### src/rtl/router_idata_fifo.sv
// Router input-data FIFO: DEPTH x WIDTH register storage with first-word fall-through,
// synchronous flush, and a sticky overflow flag for pushes attempted while full.
module router_idata_fifo #(
  parameter int WIDTH = 32,
  parameter int DEPTH = 4,
  parameter int CW    = $clog2(DEPTH + 1)
) (
  input  logic             clk,
  input  logic             reset,
  input  logic             flush,
  input  logic             in_valid,
  output logic             in_ready,
  input  logic [WIDTH-1:0] in_data,
  output logic             out_valid,
  input  logic             out_ready,
  output logic [WIDTH-1:0] out_data,
  output logic [CW-1:0]    count,
  output logic             ovf_err
);

  localparam int PW = $clog2(DEPTH);

  logic [WIDTH-1:0] mem [DEPTH];
  logic [PW-1:0]    wr_ptr;
  logic [PW-1:0]    rd_ptr;
  logic             push;
  logic             pop;

  assign in_ready  = (count != CW'(DEPTH));
  assign out_valid = (count != '0);
  assign out_data  = mem[rd_ptr];

  // A full FIFO refuses the push even when a pop frees a slot on the same edge.
  assign push = in_valid && in_ready && !flush;
  assign pop  = out_valid && out_ready && !flush;

  // NOTE: storage is reset so out_data is a defined 0 after reset rather than X;
  // flush deliberately leaves entries alone since only the pointers define validity.
  always_ff @(posedge clk or negedge reset) begin
    if (!reset) begin
      for (int i = 0; i < DEPTH; i++) mem[i] <= '0;
    end else if (push) begin
      mem[wr_ptr] <= in_data;
    end
  end

  // NOTE: all state uses non-blocking assignments so every register samples
  // pre-edge values regardless of statement order.
  always_ff @(posedge clk or negedge reset) begin
    if (!reset) begin
      wr_ptr  <= '0;
      rd_ptr  <= '0;
      count   <= '0;
      ovf_err <= 1'b0;
    end else begin
      if (in_valid && !in_ready && !flush) ovf_err <= 1'b1;
      if (flush) begin
        wr_ptr <= '0;
        rd_ptr <= '0;
        count  <= '0;
      end else begin
        if (push) wr_ptr <= wr_ptr + PW'(1);
        if (pop)  rd_ptr <= rd_ptr + PW'(1);
        case ({push, pop})
          2'b10:   count <= count + CW'(1);
          2'b01:   count <= count - CW'(1);
          default: count <= count;
        endcase
      end
    end
  end

endmodule

### config.mk
export PLATFORM = asap7
export DESIGN_NAME = router_idata_fifo
export DESIGN_NICKNAME = d
export VERILOG_FILES = /design/src/rtl/router_idata_fifo.sv
export SDC_FILE = /design/constraint.sdc
export NUM_CORES = 1
export LEC_CHECK = 0
export ABC_CLOCK_PERIOD_IN_PS = 612
export BUFFER_PORTS_ARGS = -buffer_cell BUFx2_ASAP7_75t_R
export CAP_MARGIN = 10
export CELL_PAD_IN_SITES_DETAIL_PLACEMENT = 0
export CELL_PAD_IN_SITES_GLOBAL_PLACEMENT = 1
export CORE_UTILIZATION = 40
export CORNER = WC
export DETAILED_ROUTE_END_ITERATION = 7
export GPL_ROUTABILITY_DRIVEN = 0
export PLACE_DENSITY_LB_ADDON = 0.1
export SLEW_MARGIN = 20
export SYNTH_ARGS = -nofsm -noshare
export SYNTH_HDL_FRONTEND = slang
export SYNTH_SLANG_ARGS = --single-unit
### constraint.sdc
# times in ps, capacitances in fF
create_clock -name clk -period 612 [get_ports clk]
set_input_delay 61.2 -clock clk [delete_from_list [all_inputs] [get_ports clk]]
set_output_delay 61.2 -clock clk [all_outputs]
set_load 5 [all_outputs]
### asap7_excerpts/config.mk
# Some lines of asap7/config.mk
# The design's config.mk overrides what is set with ?=.
export DONT_USE_CELLS          = *x1p*_ASAP7* *xp*_ASAP7*
export DONT_USE_CELLS          += SDF* ICG*
export IO_PLACER_H             ?= M4
export IO_PLACER_V             ?= M5
export PLACE_DENSITY ?= 0.60
export MIN_ROUTING_LAYER       ?= M2
export MIN_CLK_ROUTING_LAYER   ?= M4
export MAX_ROUTING_LAYER       ?= M7
### asap7_excerpts/tech.lef
# Some lines of asap7/lef/asap7_tech_1x_201209.lef
LAYER M1
  TYPE ROUTING ;
  DIRECTION VERTICAL ;
  PITCH 0.036 ;
  WIDTH 0.018 ;
END M1
LAYER M2
  TYPE ROUTING ;
  DIRECTION HORIZONTAL ;
  WIDTH 0.018 ;
  PITCH 0.045 0.036 ;
END M2
LAYER M3
  TYPE ROUTING ;
  DIRECTION VERTICAL ;
  PITCH 0.036 ;
  WIDTH 0.018 ;
END M3
LAYER M4
  TYPE ROUTING ;
  DIRECTION HORIZONTAL ;
  PITCH 0.048 ;
  WIDTH 0.024 ;
END M4
LAYER M5
  TYPE ROUTING ;
  DIRECTION VERTICAL ;
  PITCH 0.048 ;
  WIDTH 0.024 ;
END M5
LAYER M6
  TYPE ROUTING ;
  DIRECTION HORIZONTAL ;
  PITCH 0.064 ;
  WIDTH 0.032 ;
END M6
LAYER M7
  TYPE ROUTING ;
  DIRECTION VERTICAL ;
  PITCH 0.064 ;
  WIDTH 0.032 ;
  TYPE ROUTING ;
  DIRECTION VERTICAL ;
END M7
# Some lines of asap7/lef/asap7sc7p5t_28_R_1x_220121a.lef
SITE asap7sc7p5t
  CLASS CORE ;
  SIZE 0.054 BY 0.270 ;
END asap7sc7p5t
### asap7_excerpts/setRC.tcl
# Some lines of asap7/setRC.tcl
# Resistance in kohm and capacitance in fF, per um of wire. Final timing uses extracted values instead.
set_layer_rc -layer M2 -resistance 4.62311E-02 -capacitance 1.84542E-01
set_layer_rc -layer M3 -resistance 3.63251E-02 -capacitance 1.53955E-01
set_layer_rc -layer M4 -resistance 2.03083E-02 -capacitance 1.89434E-01
set_layer_rc -layer M5 -resistance 1.93005E-02 -capacitance 1.71593E-01
set_layer_rc -layer M6 -resistance 1.18619E-02 -capacitance 1.76146E-01
set_layer_rc -layer M7 -resistance 1.25311E-02 -capacitance 1.47030E-01
set_wire_rc -signal -resistance 3.23151E-02 -capacitance 1.73323E-01
set_wire_rc -clock -resistance 5.13971E-02 -capacitance 1.44549E-01
### asap7_excerpts/cells.lib
/* Excerpt of the cell library that the flow read, with its values unchanged. It holds, for a
   selection of cell families, the type with the most total area after synthesis of the first run.
   It also covers part of the worst setup path after synthesis of the first run. Some of that path's
   arcs have their delay table, in full. Of an arc's conditions, only those that set its delay on
   the path are kept. The other tables are samples, cut to their first index points. All files have
   the units and conditions of the first. Everything else is left out. */
/* asap7/lib/NLDM/asap7sc7p5t_AO_RVT_SS_nldm_211120.lib.gz */
library (asap7sc7p5t_AO_RVT_SS_nldm_211120) {
  delay_model : table_lookup;
  capacitive_load_unit (1,ff);
  leakage_power_unit : "1pW";
  time_unit : "1ps";
  voltage_unit : "1V";
  nom_temperature : 100;
  nom_voltage : 0.63;
  operating_conditions (PVT_0P63V_100C) {
    process : 1;
    temperature : 100;
    voltage : 0.63;
  }
  lu_table_template (delay_template_7x7_x1) {
    variable_1 : input_net_transition;
    variable_2 : total_output_net_capacitance;
  }
  cell (AO21x1_ASAP7_75t_R) {
    area : 0.08748;
    pin (Y) {
      direction : output;
      function : "(A1 * A2) + (B)";
      timing () {
        related_pin : "B";
        timing_sense : positive_unate;
        timing_type : combinational;
        when : "(!A1 * A2)";
        cell_fall (delay_template_7x7_x1) {
          index_1 ("5, 10, 20, 40, 80, 160, 320");
          index_2 ("0.72, 1.44, 2.88, 5.76, 11.52, 23.04, 46.08");
          values ( \
            "31.2939, 35.9284, 43.8623, 58.3496, 86.4216, 142.189, 253.517", \
            "32.5565, 37.1781, 45.1118, 59.6041, 87.6796, 143.442, 254.774", \
            "34.9007, 39.5338, 47.4676, 61.9615, 90.0488, 145.816, 257.153", \
            "39.6074, 44.2429, 52.202, 66.7101, 94.7986, 150.574, 261.908", \
            "46.4002, 51.3717, 59.6695, 74.382, 102.516, 158.295, 269.628", \
            "56.1711, 61.4026, 69.9784, 84.9869, 113.421, 169.265, 280.581", \
            "69.7435, 75.4813, 84.6152, 100.108, 128.731, 184.926, 296.471" \
          );
        }
      }
    }
    pin (A1) {
      direction : input;
      capacitance : 0.514506;
    }
    pin (A2) {
      direction : input;
      capacitance : 0.528252;
    }
    pin (B) {
      direction : input;
      capacitance : 0.529141;
    }
  }
  cell (AO21x2_ASAP7_75t_R) {
    area : 0.10206;
    leakage_power () {
      value : 2239.41;
    }
    pin (Y) {
      direction : output;
      function : "(A1 * A2) + (B)";
    }
    pin (A1) {
      direction : input;
      capacitance : 0.514953;
    }
    pin (A2) {
      direction : input;
      capacitance : 0.529686;
    }
    pin (B) {
      direction : input;
      capacitance : 0.530288;
    }
  }
}
/* asap7/lib/NLDM/asap7sc7p5t_INVBUF_RVT_SS_nldm_220122.lib.gz */
library (asap7sc7p5t_INVBUF_RVT_SS_nldm_211120) {
  lu_table_template (delay_template_7x7_x1) {
    variable_1 : input_net_transition;
    variable_2 : total_output_net_capacitance;
  }
  cell (BUFx2_ASAP7_75t_R) {
    area : 0.0729;
    pin (Y) {
      direction : output;
      function : "A";
      timing () {
        related_pin : "A";
        timing_sense : positive_unate;
        timing_type : combinational;
        cell_rise (delay_template_7x7_x1) {
          index_1 ("5, 10, 20, 40, 80, 160, 320");
          index_2 ("1.44, 2.88, 5.76, 11.52, 23.04, 46.08, 92.16");
          values ( \
            "24.4071, 29.7048, 39.3654, 58.0474, 95.0163, 168.819, 316.285", \
            "26.3042, 31.6256, 41.1868, 59.9505, 96.839, 170.67, 318.201", \
            "29.897, 35.1704, 44.8399, 63.53, 100.531, 174.337, 321.807", \
            "36.702, 41.9959, 51.6744, 70.2806, 107.291, 181.112, 328.579", \
            "46.8935, 52.3365, 62.1418, 80.8792, 117.768, 191.583, 339.081", \
            "60.9308, 66.7068, 76.5867, 95.437, 132.318, 205.994, 353.48", \
            "79.8397, 86.3696, 96.8407, 115.442, 152.355, 226.391, 373.977" \
          );
        }
      }
    }
    pin (A) {
      direction : input;
      capacitance : 0.5065;
    }
  }
  cell (INVx1_ASAP7_75t_R) {
    area : 0.04374;
    leakage_power () {
      value : 707.158;
    }
    pin (Y) {
      direction : output;
      function : "!A";
    }
    pin (A) {
      direction : input;
      capacitance : 0.578766;
    }
  }
}
/* asap7/lib/NLDM/asap7sc7p5t_SEQ_RVT_SS_nldm_220123.lib */
library (asap7sc7p5t_SEQ_RVT_SS_nldm_220123) {
  lu_table_template (delay_template_7x7) {
    variable_1 : input_net_transition;
    variable_2 : total_output_net_capacitance;
  }
  power_lut_template (passive_power_template_7x1) {
    variable_1 : input_transition_time;
  }
  cell (DFFASRHQNx1_ASAP7_75t_R) {
    area : 0.37908;
    leakage_power () {
      value : 4004.39;
    }
    pin (QN) {
      direction : output;
      function : "IQN";
      timing () {
        related_pin : "CLK";
        timing_sense : non_unate;
        timing_type : rising_edge;
        cell_rise (delay_template_7x7) {
          index_1 ("5, 10, 20, 40, 80, 160, 320");
          index_2 ("0.72, 1.44, 2.88, 5.76, 11.52, 23.04, 46.08");
          values ( \
            "75.4111, 83.5419, 97.0244, 119.339, 158.132, 232.379, 380.235", \
            "77.2531, 85.3986, 98.8772, 121.191, 159.987, 234.236, 382.081", \
            "80.9714, 89.1247, 102.605, 124.919, 163.711, 237.961, 385.814", \
            "87.9139, 96.0466, 109.524, 131.846, 170.7, 245.036, 392.446", \
            "98.813, 106.946, 120.426, 142.748, 181.592, 255.913, 403.476", \
            "114.235, 122.371, 135.837, 158.144, 196.988, 271.286, 418.959", \
            "135.732, 143.872, 157.338, 179.663, 218.5, 292.651, 440.443" \
          );
        }
      }
    }
    pin (CLK) {
      direction : input;
      capacitance : 0.433982;
      internal_power () {
        when : "(!D * !RESETN * !SETN * !QN)";
        rise_power (passive_power_template_7x1) {
          index_1 ("5, 10");
          values ( \
            "0.212268, 0.210696" \
          );
        }
      }
    }
    pin (D) {
      direction : input;
      capacitance : 0.527811;
    }
    pin (RESETN) {
      direction : input;
      capacitance : 0.704025;
    }
    pin (SETN) {
      direction : input;
      capacitance : 1.02641;
    }
    ff (IQN,IQNN) {
      clear : "!SETN";
      clocked_on : "CLK";
      next_state : "!D";
      preset : "!RESETN";
    }
  }
}
/* asap7/lib/NLDM/asap7sc7p5t_SIMPLE_RVT_SS_nldm_211120.lib.gz */
library (asap7sc7p5t_SIMPLE_RVT_SS_nldm_211120) {
  power_lut_template (power_template_7x7_x1) {
    variable_1 : input_transition_time;
    variable_2 : total_output_net_capacitance;
  }
  cell (AND4x1_ASAP7_75t_R) {
    area : 0.10206;
    leakage_power () {
      value : 1383.4;
    }
    pin (Y) {
      direction : output;
      function : "(A * B * C * D)";
      internal_power () {
        related_pin : "D";
        rise_power (power_template_7x7_x1) {
          index_1 ("5, 10, 20");
          index_2 ("0.72, 1.44");
          values ( \
            "0.081929, 0.0841965", \
            "0.080081, 0.0821348", \
            "0.0773068, 0.0793927" \
          );
        }
      }
    }
    pin (A) {
      direction : input;
      capacitance : 0.553061;
    }
    pin (B) {
      direction : input;
      capacitance : 0.510941;
    }
    pin (C) {
      direction : input;
      capacitance : 0.507309;
    }
    pin (D) {
      direction : input;
      capacitance : 0.526481;
    }
  }
}
======== Word-level counts from Yosys, hierarchy flattened ========
Cells that the tools add are included.
cells by class
  order comparisons ....................... 3
  reductions and logical operators ........ 13
  equal/unequal tests ..................... 3
  $add $sub $neg .......................... 4
  bitwise gates (word level) .............. 2
  divide/modulo/power cells ............... 0
  mux-type cells .......................... 12
  $mul .................................... 0
  shift-type cells ........................ 0
operators by type and width
  cell                   number
  $bwmux W128            1
  $mux W32               3
  $bmux W32 S2           1
  $demux W32 S2          1
  $mux W2                4
  $logic_and A1 B1 Y1    7
  $ge A3 B3 Y1 const B   2
  $not A2 Y3             2
  $pmux W3 S2            1
  $reduce_bool A3 Y1     2
  $add A2 B1 Y2 const B  2
  $reduce_bool A2 Y1     2
  $add A3 B1 Y3 const B  1
  $lt A3 B1 Y1 const B   1
  $mux W3                1
  $ne A3 B3 Y1 const B   1
  $sub A3 B1 Y3 const B  1
  $eq A2 B1 Y1 const B   1
  $eq A2 B2 Y1 const B   1
  $logic_not A1 Y1       2
word-level totals
  ROM bits ................................ 0
  output and inout port bits .............. 38
  register bits ........................... 136
  input bits .............................. 37
  word-level logic and storage cells ...... 45
  memories kept ........................... 0
  bits in writable memories ............... 0
  latch bits .............................. 0

======== Longest topological paths before layout ========
Gate-level depths: netlist of the first run.
  depth after elaboration ................. 6
  gate-level depth with buffers ........... 8
  depth with buffers taken out ............ 4

======== Worst setup path after synthesis of the first run ========
OpenSTA, ideal clock, no wires.
  kind .................................... register to output
  start point ............................. register rd_ptr[0]
  end point ............................... output port out_data[20]
  stages on the path, launching flop included .. 6
  slack ................................... 217.7 ps
  data required time ...................... 550.8 ps
  path buffers ............................ 2
  data arrival time ....................... 333.1 ps
  cell sequence ........................... DFFASRHQNx1 -> BUFx2 -> BUFx2 -> NAND2x1 -> OA211x2 -> AO21x1
on the way
  longest elaborated chain between the ends .. 4
RTL lines
  element                                      RTL line  RTL
  from (decl)                                  25        logic [PW-1:0] rd_ptr;
  from (signal assigned)                       63        if (pop) rd_ptr <= rd_ptr + PW'(1);
  $not A2 Y3 (not written as such)             31        assign out_data = mem[rd_ptr];
  $bmux W32 S2                                 31
  $mux W32 (not written as such) (2 in a row)  31
  to (decl)                                    16        output logic [WIDTH-1:0] out_data,
No other way between the ends. The select of a mux whose other input is x is not followed.

======== Worst setup path in the final report of the first run ========
  start point ............................. register rd_ptr[0]
  end point ............................... output port out_data[21]
Same word-level chain as after synthesis.

======== The excerpt's cells in the synthesized netlist of the first run ========
instances and area
  cell type                      number  area of all instances (um^2)
  DFFASRHQNx1                    136     51.555
  AND4x1                         128     13.064
  AO21x2                         120     12.247
  AO21x1                         74      6.474
  INVx1                          139     6.080
  BUFx2                          55      4.010
  types not in the excerpt (20)  155     16.475
  all cells                      807     109.904

======== Worst setup path after synthesis of the first run, arc by arc ========
OpenSTA, ideal clock, no wires.
start of the path
  kind .................................... register to output
  launch clock arrival .................... 0.0 ps
arcs
  cell type    arc      transitions  input transition (ps)  load (fF)  cell delay (ps)
  DFFASRHQNx1  CLK->QN  rise->rise   0.0                    2.03       87.2
  BUFx2        A->Y     rise->rise   50.0                   5.11       52.1
  BUFx2        A->Y     rise->rise   42.4                   9.25       63.6
  NAND2x1      A->Y     rise->fall   70.9                   0.36       19.6
  OA211x2      B->Y     fall->fall   16.5                   0.53       52.5
  AO21x1       B->Y     fall->fall   19.8                   5.00       58.1
end of the path
  data arrival time ....................... 333.1 ps
  data required time ...................... 550.8 ps
  slack ................................... 217.7 ps

==> impl_metrics.json, run 1 <==
{
  "status": "completed",
  "worstPathRequired_ps": 551,
  "finalHoldViolCount": 0,
  "final_cell_area_sq_um": 128,
  "drive_above_1_share_pct": 32.6,
  "grt-ovfl-total": 0,
  "routed_wl_um": 2510,
  "peakVddDrop_v": 0.00196,
  "rows": 61,
  "avgRoutedWirePerCell_um": 2.18,
  "postCtsHoldBufs": 37,
  "syn_area_sq_um": 110,
  "cp-start-kind": "register",
  "grt_max_degree": 90,
  "critPathArrivalTime_ps": 494,
  "drt_iter0_markers": 174,
  "clock_sinks": 136,
  "path_clk_slew_ps": 22,
  "p_per_area_nw_per_um2": 4960,
  "port_buffers": 74,
  "synth-seq-area-share_pct": 46.9,
  "min_path_type": "in -> async",
  "leakage_uw": 1.29,
  "max_slew.worst_pin.slew_ps": 226,
  "clock_skew_ps": 8.99,
  "coreArea_sq_um": 272,
  "dpl-instance-area_sq_um": 120,
  "routedLengthm2_um": 1000,
  "rsz0062_at_grt": "no",
  "drv_cap": 0,
  "dp_hpwl_um": 1420,
  "netlist_instances": 807,
  "clockBufferDepth": 2,
  "clock.fmax_ghz": 1.80,
  "drc_errors": 0,
  "cts_tree": "done",
  "final_nets": 1055,
  "viasPerCell": 7.14,
  "dr.pass1.iters": 4,
  "drtAntennaViolNets": 0,
  "cts_buffers": 17,
  "slew_violations": 0,
  "cts_htree_levels": 4,
  "grt.total_usage_pct": 8.98,
  "wl_m4_um": 191,
  "period_needed_ps": 555,
  "finalSetupViolCount": 0,
  "timing.slew.headroom_pct": 29.4,
  "critical_path_class": "reg -> out",
  "cts_root_buf": "BUFx4",
  "grt_first_pass_wirelength_um": 3920,
  "wl_m3_um": 1270,
  "clk_latency_ps": 125,
  "areaGrowthSynthToFinish_pct": 16.9,
  "timing.final.crit_share_pct": 90.7,
  "n_antenna_cell": 0,
  "syn_area_per_cell_sq_um": 0.136,
  "synth_cell_types": 26,
  "end_kind": "output pin",
  "initial_core_util_pct": 40.4,
  "vias": 8229,
  "utilization_pct": 47.2,
  "ys_warn_count": 1,
  "postCtsSetupBuffers": 0,
  "tns_ps": 0,
  "ys_ff_latch": 136,
  "hold_slack_ps": 2.51,
  "ios": 75,
  "die_y_um": 18.6,
  "critPathMaxFanout": 50,
  "grt_pass1_vias": 7608,
  "die_w_um": 18.6,
  "die_area_sq_um": 345
}
[final cells by class]
| type | instances | area, sq um |
|---|---|---|
| Fill cell | 1540 | 144 |
| Sequential cell | 136 | 51.6 |
| Multi-Input combinational cell | 452 | 45.4 |
| Timing Repair Buffer | 136 | 10.6 |
| Inverter | 139 | 6.15 |
| Tie cell | 136 | 5.95 |
| Clock buffer | 23 | 4.53 |
| Tap cell | 122 | 3.56 |
| Clock inverter | 8 | 0.700 |
[worst max-delay path, stage by stage (launching register included)]
cell	delay [ps]
DFFASRHQNx1	113
BUFx6f	82
NAND2x1	24
OA211x2	55
AO21x1	40
BUFx2	46
[registers in the layout, indices dropped and copies added (netlist names)]
signal and cells:
ovf_err 1, mem 128, rd_ptr 2, count 3, wr_ptr 2
[placed cells by master, fill, tap and decap left out, drive strengths merged]
master     count
AOI21          2
OR3            5
OR2            2
NAND3          4
AO21         194
AOI22          1
AND4         128
TIEHI        136
OA211         33
DFFASRHQN    136
XOR2           1
NOR2          33
NAND2         35
AND2           1
OAI21          1
AND3           8
INV          147
BUF          159
XNOR2          2
OA21           2
[where the power goes]
| part | switching, uW | internal (uW) | total (uW) |
|---|---|---|---|
| Sequential | 22.0 | 207 | 230 |
| Combinational | 107 | 89.3 | 197 |
| Clock | 85.4 | 125 | 211 |
| Total | 215 | 422 | 638 |
[routing by layer]
layer | up-vias | part of all wire (%) | track usage [%]
M1 | 3034 | - | -
M6 | 0 | 0 | 0
M5 | 0 | 2.1 | 1.93
M2 | 4729 | 40 | 21.0
M4 | 61 | 7.6 | 2.28
M3 | 405 | 50 | 18.7
M7 | - | 0 | 0
[cell usage after synthesis, drive strengths merged]
master,number,area share (%)
INV,139,5.5
AOI22,1,0.13
NAND3,4,1.1
OA211,33,3.5
OAI21,1,0.11
OA21,2,0.19
NOR2,33,2.6
AND4,128,12
XNOR2,2,0.29
AOI21,2,0.21
NAND2,35,2.8
XOR2,1,0.15
TIEHI,1,0.040
BUF,79,6.2
DFFASRHQN,136,47
AND2,1,0.080
OR3,5,0.40
AO21,194,17
AND3,8,0.64
OR2,2,0.16
[cells by family after synthesis]
family,count (synthesis),share of synthesized area [%]
xor+xnor,3,0.438
flops,136,46.9
simple gates,216,19.7
buf+inv,218,11.8
other cells,1,0.0398
compound gates,233,21.2
[through the flow]
stage / power (uW) / std cells / worst slack [ps]
global placement: 428 / 1083 / 91.1
global route: 661 / 1152 / 35.7
detailed placement: 428 / 1083 / 87.8
CTS: 641 / 1151 / 52.4
finish: 638 / 1152 / 56.8
floorplan: 392 / 942 / 218
[path summary, 6_finish.rpt]
path | slack, ps | end | from | cells past startpoint
max | 57 | out_data[21] | rd_ptr[0] | 5
min in group clk | 5 | count[0] | flush | 4
max reg2reg | 71 | mem[9] | count[0] | 5
min | 3 | mem[9] | reset | 3
max in group asynchronous | 545 | mem[81] | reset | 3
min reg2reg | 80 | ovf_err | ovf_err | 1
Power figures use the tool's default switching activity.
==> run 2, diff against run 1 <==
- RECOVER_POWER: not set -> 50
==> impl_metrics.json, run 2 (same netlist as run 1, synthesis figures left out) <==
{
  "critPathArrivalTime_ps": 493,
  "clock.fmax_ghz": 1.80,
  "p_sw_share_pct": 33.7,
  "drive_above_1_share_pct": 32.6,
  "drv_cap": 0,
  "final_cell_area_sq_um": 128,
  "clock_skew_ps": 8.83,
  "status": "finished, violations left",
  "grt_pass1_vias": 7608,
  "end_kind": "output pin",
  "min_path_type": "in -> reg",
  "layout_common_cells": "INVx1 (136), DFFASRHQNx1 (136), TIEHIx1 (136)",
  "path_clk_slew_ps": 24,
  "postCtsHoldBufs": 37,
  "reg_top3": "mem: 128 flops, count: 3 flops",
  "period_needed_ps": 554,
  "cts_root_buf": "BUFx4",
  "timing.slew.headroom_pct": -24.6,
  "rows": 61,
  "port_buffers": 74,
  "slew_violations": 119,
  "place_inst": 1083,
  "avgRoutedWirePerCell_um": 2.17,
  "routed_wl_um": 2510,
  "cts_buffers": 17,
  "grt_first_pass_wirelength_um": 3920,
  "grt_max_degree": 90,
  "viasPerCell": 7.05,
  "regMostFlops": "mem",
  "p_switching_uw": 215,
  "n_antenna_cell": 0,
  "cts_tree": "done",
  "worstPathRequired_ps": 551,
  "combPwrFrac_pct": 30.9,
  "critical_path_class": "reg -> out",
  "grt.total_usage_pct": 8.98,
  "drtAntennaViolNets": 0,
  "largest_reg_flops": 128,
  "die_w_um": 18.6,
  "clock_sinks": 136,
  "fin_cells": 1152,
  "drt_iter0_markers": 164,
  "die_y_um": 18.6,
  "max_slew.worst_pin.slew_ps": 399,
  "rsz0062_at_grt": "no",
  "drc_errors": 0,
  "peakVddDrop_v": 0.00197,
  "postCtsSetupBuffers": 0,
  "p_seq_share_pct": 36.1,
  "clk_latency_ps": 125,
  "grt-ovfl-total": 0,
  "internal-power_uw": 421,
  "p_clk_share_pct": 33.0,
  "die_area_sq_um": 345,
  "p_per_area_nw_per_um2": 4970,
  "finalHoldViolCount": 0,
  "dr.pass1.iters": 4,
  "critPathMaxFanout": 50,
  "cp-start-kind": "register",
  "vias": 8121,
  "areaGrowthSynthToFinish_pct": 16.6,
  "coreArea_sq_um": 272,
  "dpl-instance-area_sq_um": 120,
  "ios": 75,
  "initial_core_util_pct": 40.4,
  "clockBufferDepth": 2,
  "leakage_uw": 1.28,
  "final_nets": 1055,
  "utilization_pct": 47.1,
  "dp_hpwl_um": 1420,
  "tns_ps": 0,
  "violations": "slew limit",
  "timing.final.crit_share_pct": 90.6,
  "cts_htree_levels": 4,
  "finalSetupViolCount": 0
}
-- run 2: stage by stage --
step	total power (uW)	hold WS (ps)	setup WS [ps]
2_1_floorplan	392	33.0	218
3_3_place_gp	428	80.9	91.1
3_5_place_dp	428	81.3	87.8
4_1_cts	641	1.00	52.4
5_1_grt	660	3.11	35.7
6_report	637	5.36	57.5
-- run 2: power by group through the flow --
stage | clock network, uW | logic, uW | registers [uW]
after floorplan | 0 | 162 | 229
after global placement | 0 | 195 | 233
after detailed placement | 0 | 195 | 233
after CTS | 212 | 199 | 230
after global routing | 220 | 208 | 232
final | 211 | 197 | 230
-- run 2: worst paths after layout --
check / from / slack [ps] / end / depth (start not counted)
min reg2reg: ovf_err / 80 / ovf_err / 1
max reg2reg: count[0] / 70 / mem[103] / 5
min: flush / 5 / count[0] / 4
max: rd_ptr[0] / 58 / out_data[21] / 5
min in group asynchronous: reset / 61 / mem[62] / 3
max in group asynchronous: reset / 443 / mem[55] / 3
-- run 2: area by class of cell --
| type | count | area [sq um] |
|---|---|---|
| inverter | 139 | 6.15 |
| tap | 122 | 3.56 |
| tie | 136 | 5.95 |
| clock buffer | 23 | 4.53 |
| timing repair buffer | 136 | 10.3 |
| clock inverter | 8 | 0.700 |
| multi-input combinational | 452 | 45.4 |
| fill | 1541 | 144 |
| sequential | 136 | 51.6 |
-- run 2: worst max-delay path, stage by stage (launching register included) --
cell and delay [ps]:
DFFASRHQNx1 113, BUFx6f 82, NAND2x1 24, OA211x2 55, AO21x1 40, BUFx2 46
-- run 2: metal layers --
| metal | routed length [um] | track usage (%) | vias to the layer above |
|---|---|---|---|
| M7 | 0 | 0 | - |
| M6 | 0 | 0 | 0 |
| M5 | 53 | 1.93 | 0 |
| M4 | 189 | 2.28 | 61 |
| M3 | 1270 | 18.7 | 364 |
| M2 | 994 | 21.0 | 4662 |
| M1 | - | - | 3034 |
==> run 3, diff against run 2 <==
- ABC_AREA: not set -> 1
==> impl_metrics.json, run 3 <==
{
  "cts_tree": "done",
  "end_kind": "register",
  "cts_htree_levels": 4,
  "clock_sinks": 136,
  "timing.slew.headroom_pct": -54.6,
  "grt_max_degree": 72,
  "grt_pass1_vias": 6498,
  "final_common_cell": "AO21x1",
  "cts_root_buf": "BUFx4",
  "status": "finished, violations left",
  "die_w_um": 17.8,
  "max_slew.worst_pin.slew_ps": 495,
  "postCtsSetupBuffers": 0,
  "avgRoutedWirePerCell_um": 1.96,
  "path_clk_slew_ps": 23,
  "layout_common_cells": "AO21x1 (176), DFFASRHQNx1 (136), TIEHIx1 (136)",
  "initial_core_util_pct": 40.6,
  "violations": "slew limit",
  "netlist_instances": 659,
  "synth_top_cell_area_share_pct": 51.4,
  "cts_buffers": 17,
  "cp-start-kind": "register",
  "die_y_um": 17.8,
  "critPathMaxFanout": 16,
  "dr.pass1.iters": 4,
  "port_buffers": 74,
  "die_area_sq_um": 318,
  "drc_errors": 0,
  "synth-seq-area-share_pct": 51.4,
  "ios": 75,
  "tns_ps": 0,
  "clock_skew_ps": 8.08,
  "syn_area_sq_um": 100,
  "critical_path_class": "reg -> reg",
  "wl_m3_um": 1020,
  "worstPathRequired_ps": 700,
  "dp_hpwl_um": 1240,
  "clock.fmax_ghz": 1.71,
  "peakVddDrop_v": 0.00226,
  "vias": 6820,
  "grt_first_pass_wirelength_um": 3240,
  "drt_iter0_markers": 131,
  "synth_top_cell_by_area": "DFFASRHQNx1",
  "leakage_uw": 1.11,
  "timing.final.crit_share_pct": 95.3,
  "utilization_pct": 49.1,
  "critPathArrivalTime_ps": 671,
  "n_antenna_cell": 0,
  "rsz0062_at_grt": "no",
  "synth_commonest_cells": "AO21x1 (176), DFFASRHQNx1 (136), NAND2x1 (108)",
  "clk_latency_ps": 123,
  "ys_ff_latch": 136,
  "synth_ff_type": "DFFASRHQNx1",
  "drive_above_1_share_pct": 22.4,
  "ys_warn_count": 1,
  "grt-ovfl-total": 0,
  "areaGrowthSynthToFinish_pct": 21.0,
  "min_path_type": "in -> reg",
  "finalHoldViolCount": 0,
  "largest_reg_flops": 128,
  "wl_m4_um": 125,
  "regMostFlops": "mem",
  "drtAntennaViolNets": 0,
  "reg_top3": "mem: 128 flops, count: 3 flops",
  "async_flop_share_pct": 100,
  "yosysMostFrequentCell": "AO21x1",
  "finalSetupViolCount": 0,
  "routedLengthm2_um": 841,
  "rows": 58,
  "drv_cap": 0,
  "p_per_area_nw_per_um2": 7060,
  "grt.total_usage_pct": 7.84,
  "slew_violations": 135,
  "coreArea_sq_um": 247,
  "syn_area_per_cell_sq_um": 0.152,
  "synth_cell_types": 24,
  "routed_wl_um": 2030,
  "viasPerCell": 6.58,
  "clockBufferDepth": 2,
  "synth_area_leaders": "DFFASRHQNx1 (51%), AO21x1 (15%), NAND2x1 (9.4%)",
  "final_nets": 944,
  "period_needed_ps": 583
}
-- run 3: metrics by stage --
step	hold WS (ps)	worst slack [ps]	area (sq um)	total power, uW	instances
detailed placement	81.3	129	112	646	950
global route	0.292	9.22	121	887	1036
global placement	80.1	137	112	643	950
floorplan	33.0	188	106	585	794
finish	3.53	28.6	121	856	1036
CTS	0.000333	16.7	120	862	1020
-- run 3: cells by family (layout without fill, tap and decap cells) --
kind of cell | count (synthesis) | in the layout | share of synthesized area [%]
buffers and inverters | 59 | 185 | 5.00
AO/OA/AOI/OAI | 271 | 271 | 26.1
other | 1 | 136 | 0.0436
AND/OR/NAND/NOR | 192 | 192 | 17.5
flip-flops | 136 | 136 | 51.4
-- run 3: what timing repair did --
item / CTS / global route
hold buffers: 38 / 16
endpoints found under the setup margin: 0 / 7
hold endpoints to repair: 198 / 29
resized for setup: 0 / 1
-- run 3: layer usage --
metal	vias up	GRT usage, %	part of all wire [%]
M4	51	2.36	6.1
M6	0	0	0
M3	291	15.8	50
M1	2564	-	-
M2	3914	18.4	41
M5	0	1.95	2.4
M7	-	0	0
-- run 3: path summary, 6_finish.rpt --
| path | start | to | slack (ps) | depth (start not counted) |
|---|---|---|---|---|
| worst min register to register | mem[18] | mem[18] | 80 | 1 |
| max in group asynchronous | reset | mem[61] | 155 | 4 |
| min in group asynchronous | reset | mem[46] | 83 | 3 |
| worst max-delay path | count[1] | mem[69] | 29 | 7 |
| worst min-delay path | in_data[20] | mem[52] | 4 | 3 |
| worst max register to register | count[1] | mem[69] | 29 | 7 |
-- run 3: power by group --
group          switching [uW]  internal (uW)
clock network            82.9            129
logic                     155            136
registers                53.1            299
total                     291            564
-- run 3: area by class of cell --
class                      count  area [sq um]
timing repair buffer         141          10.9
inverter                      12         0.656
sequential                   136          51.6
clock buffer                  24          4.71
fill                        1308           126
tie                          136          5.95
clock inverter                 8         0.671
multi-input combinational    463          43.4
tap                          116          3.38
-- run 3: worst max-delay path, cell delays in order (launching register included) --
cell         delay [ps]
DFFASRHQNx1         121
AND2x2               57
NAND2x1              47
NAND3x2              28
NOR2x1              137
BUFx5               110
NAND2x1              25
OAI21x1              15
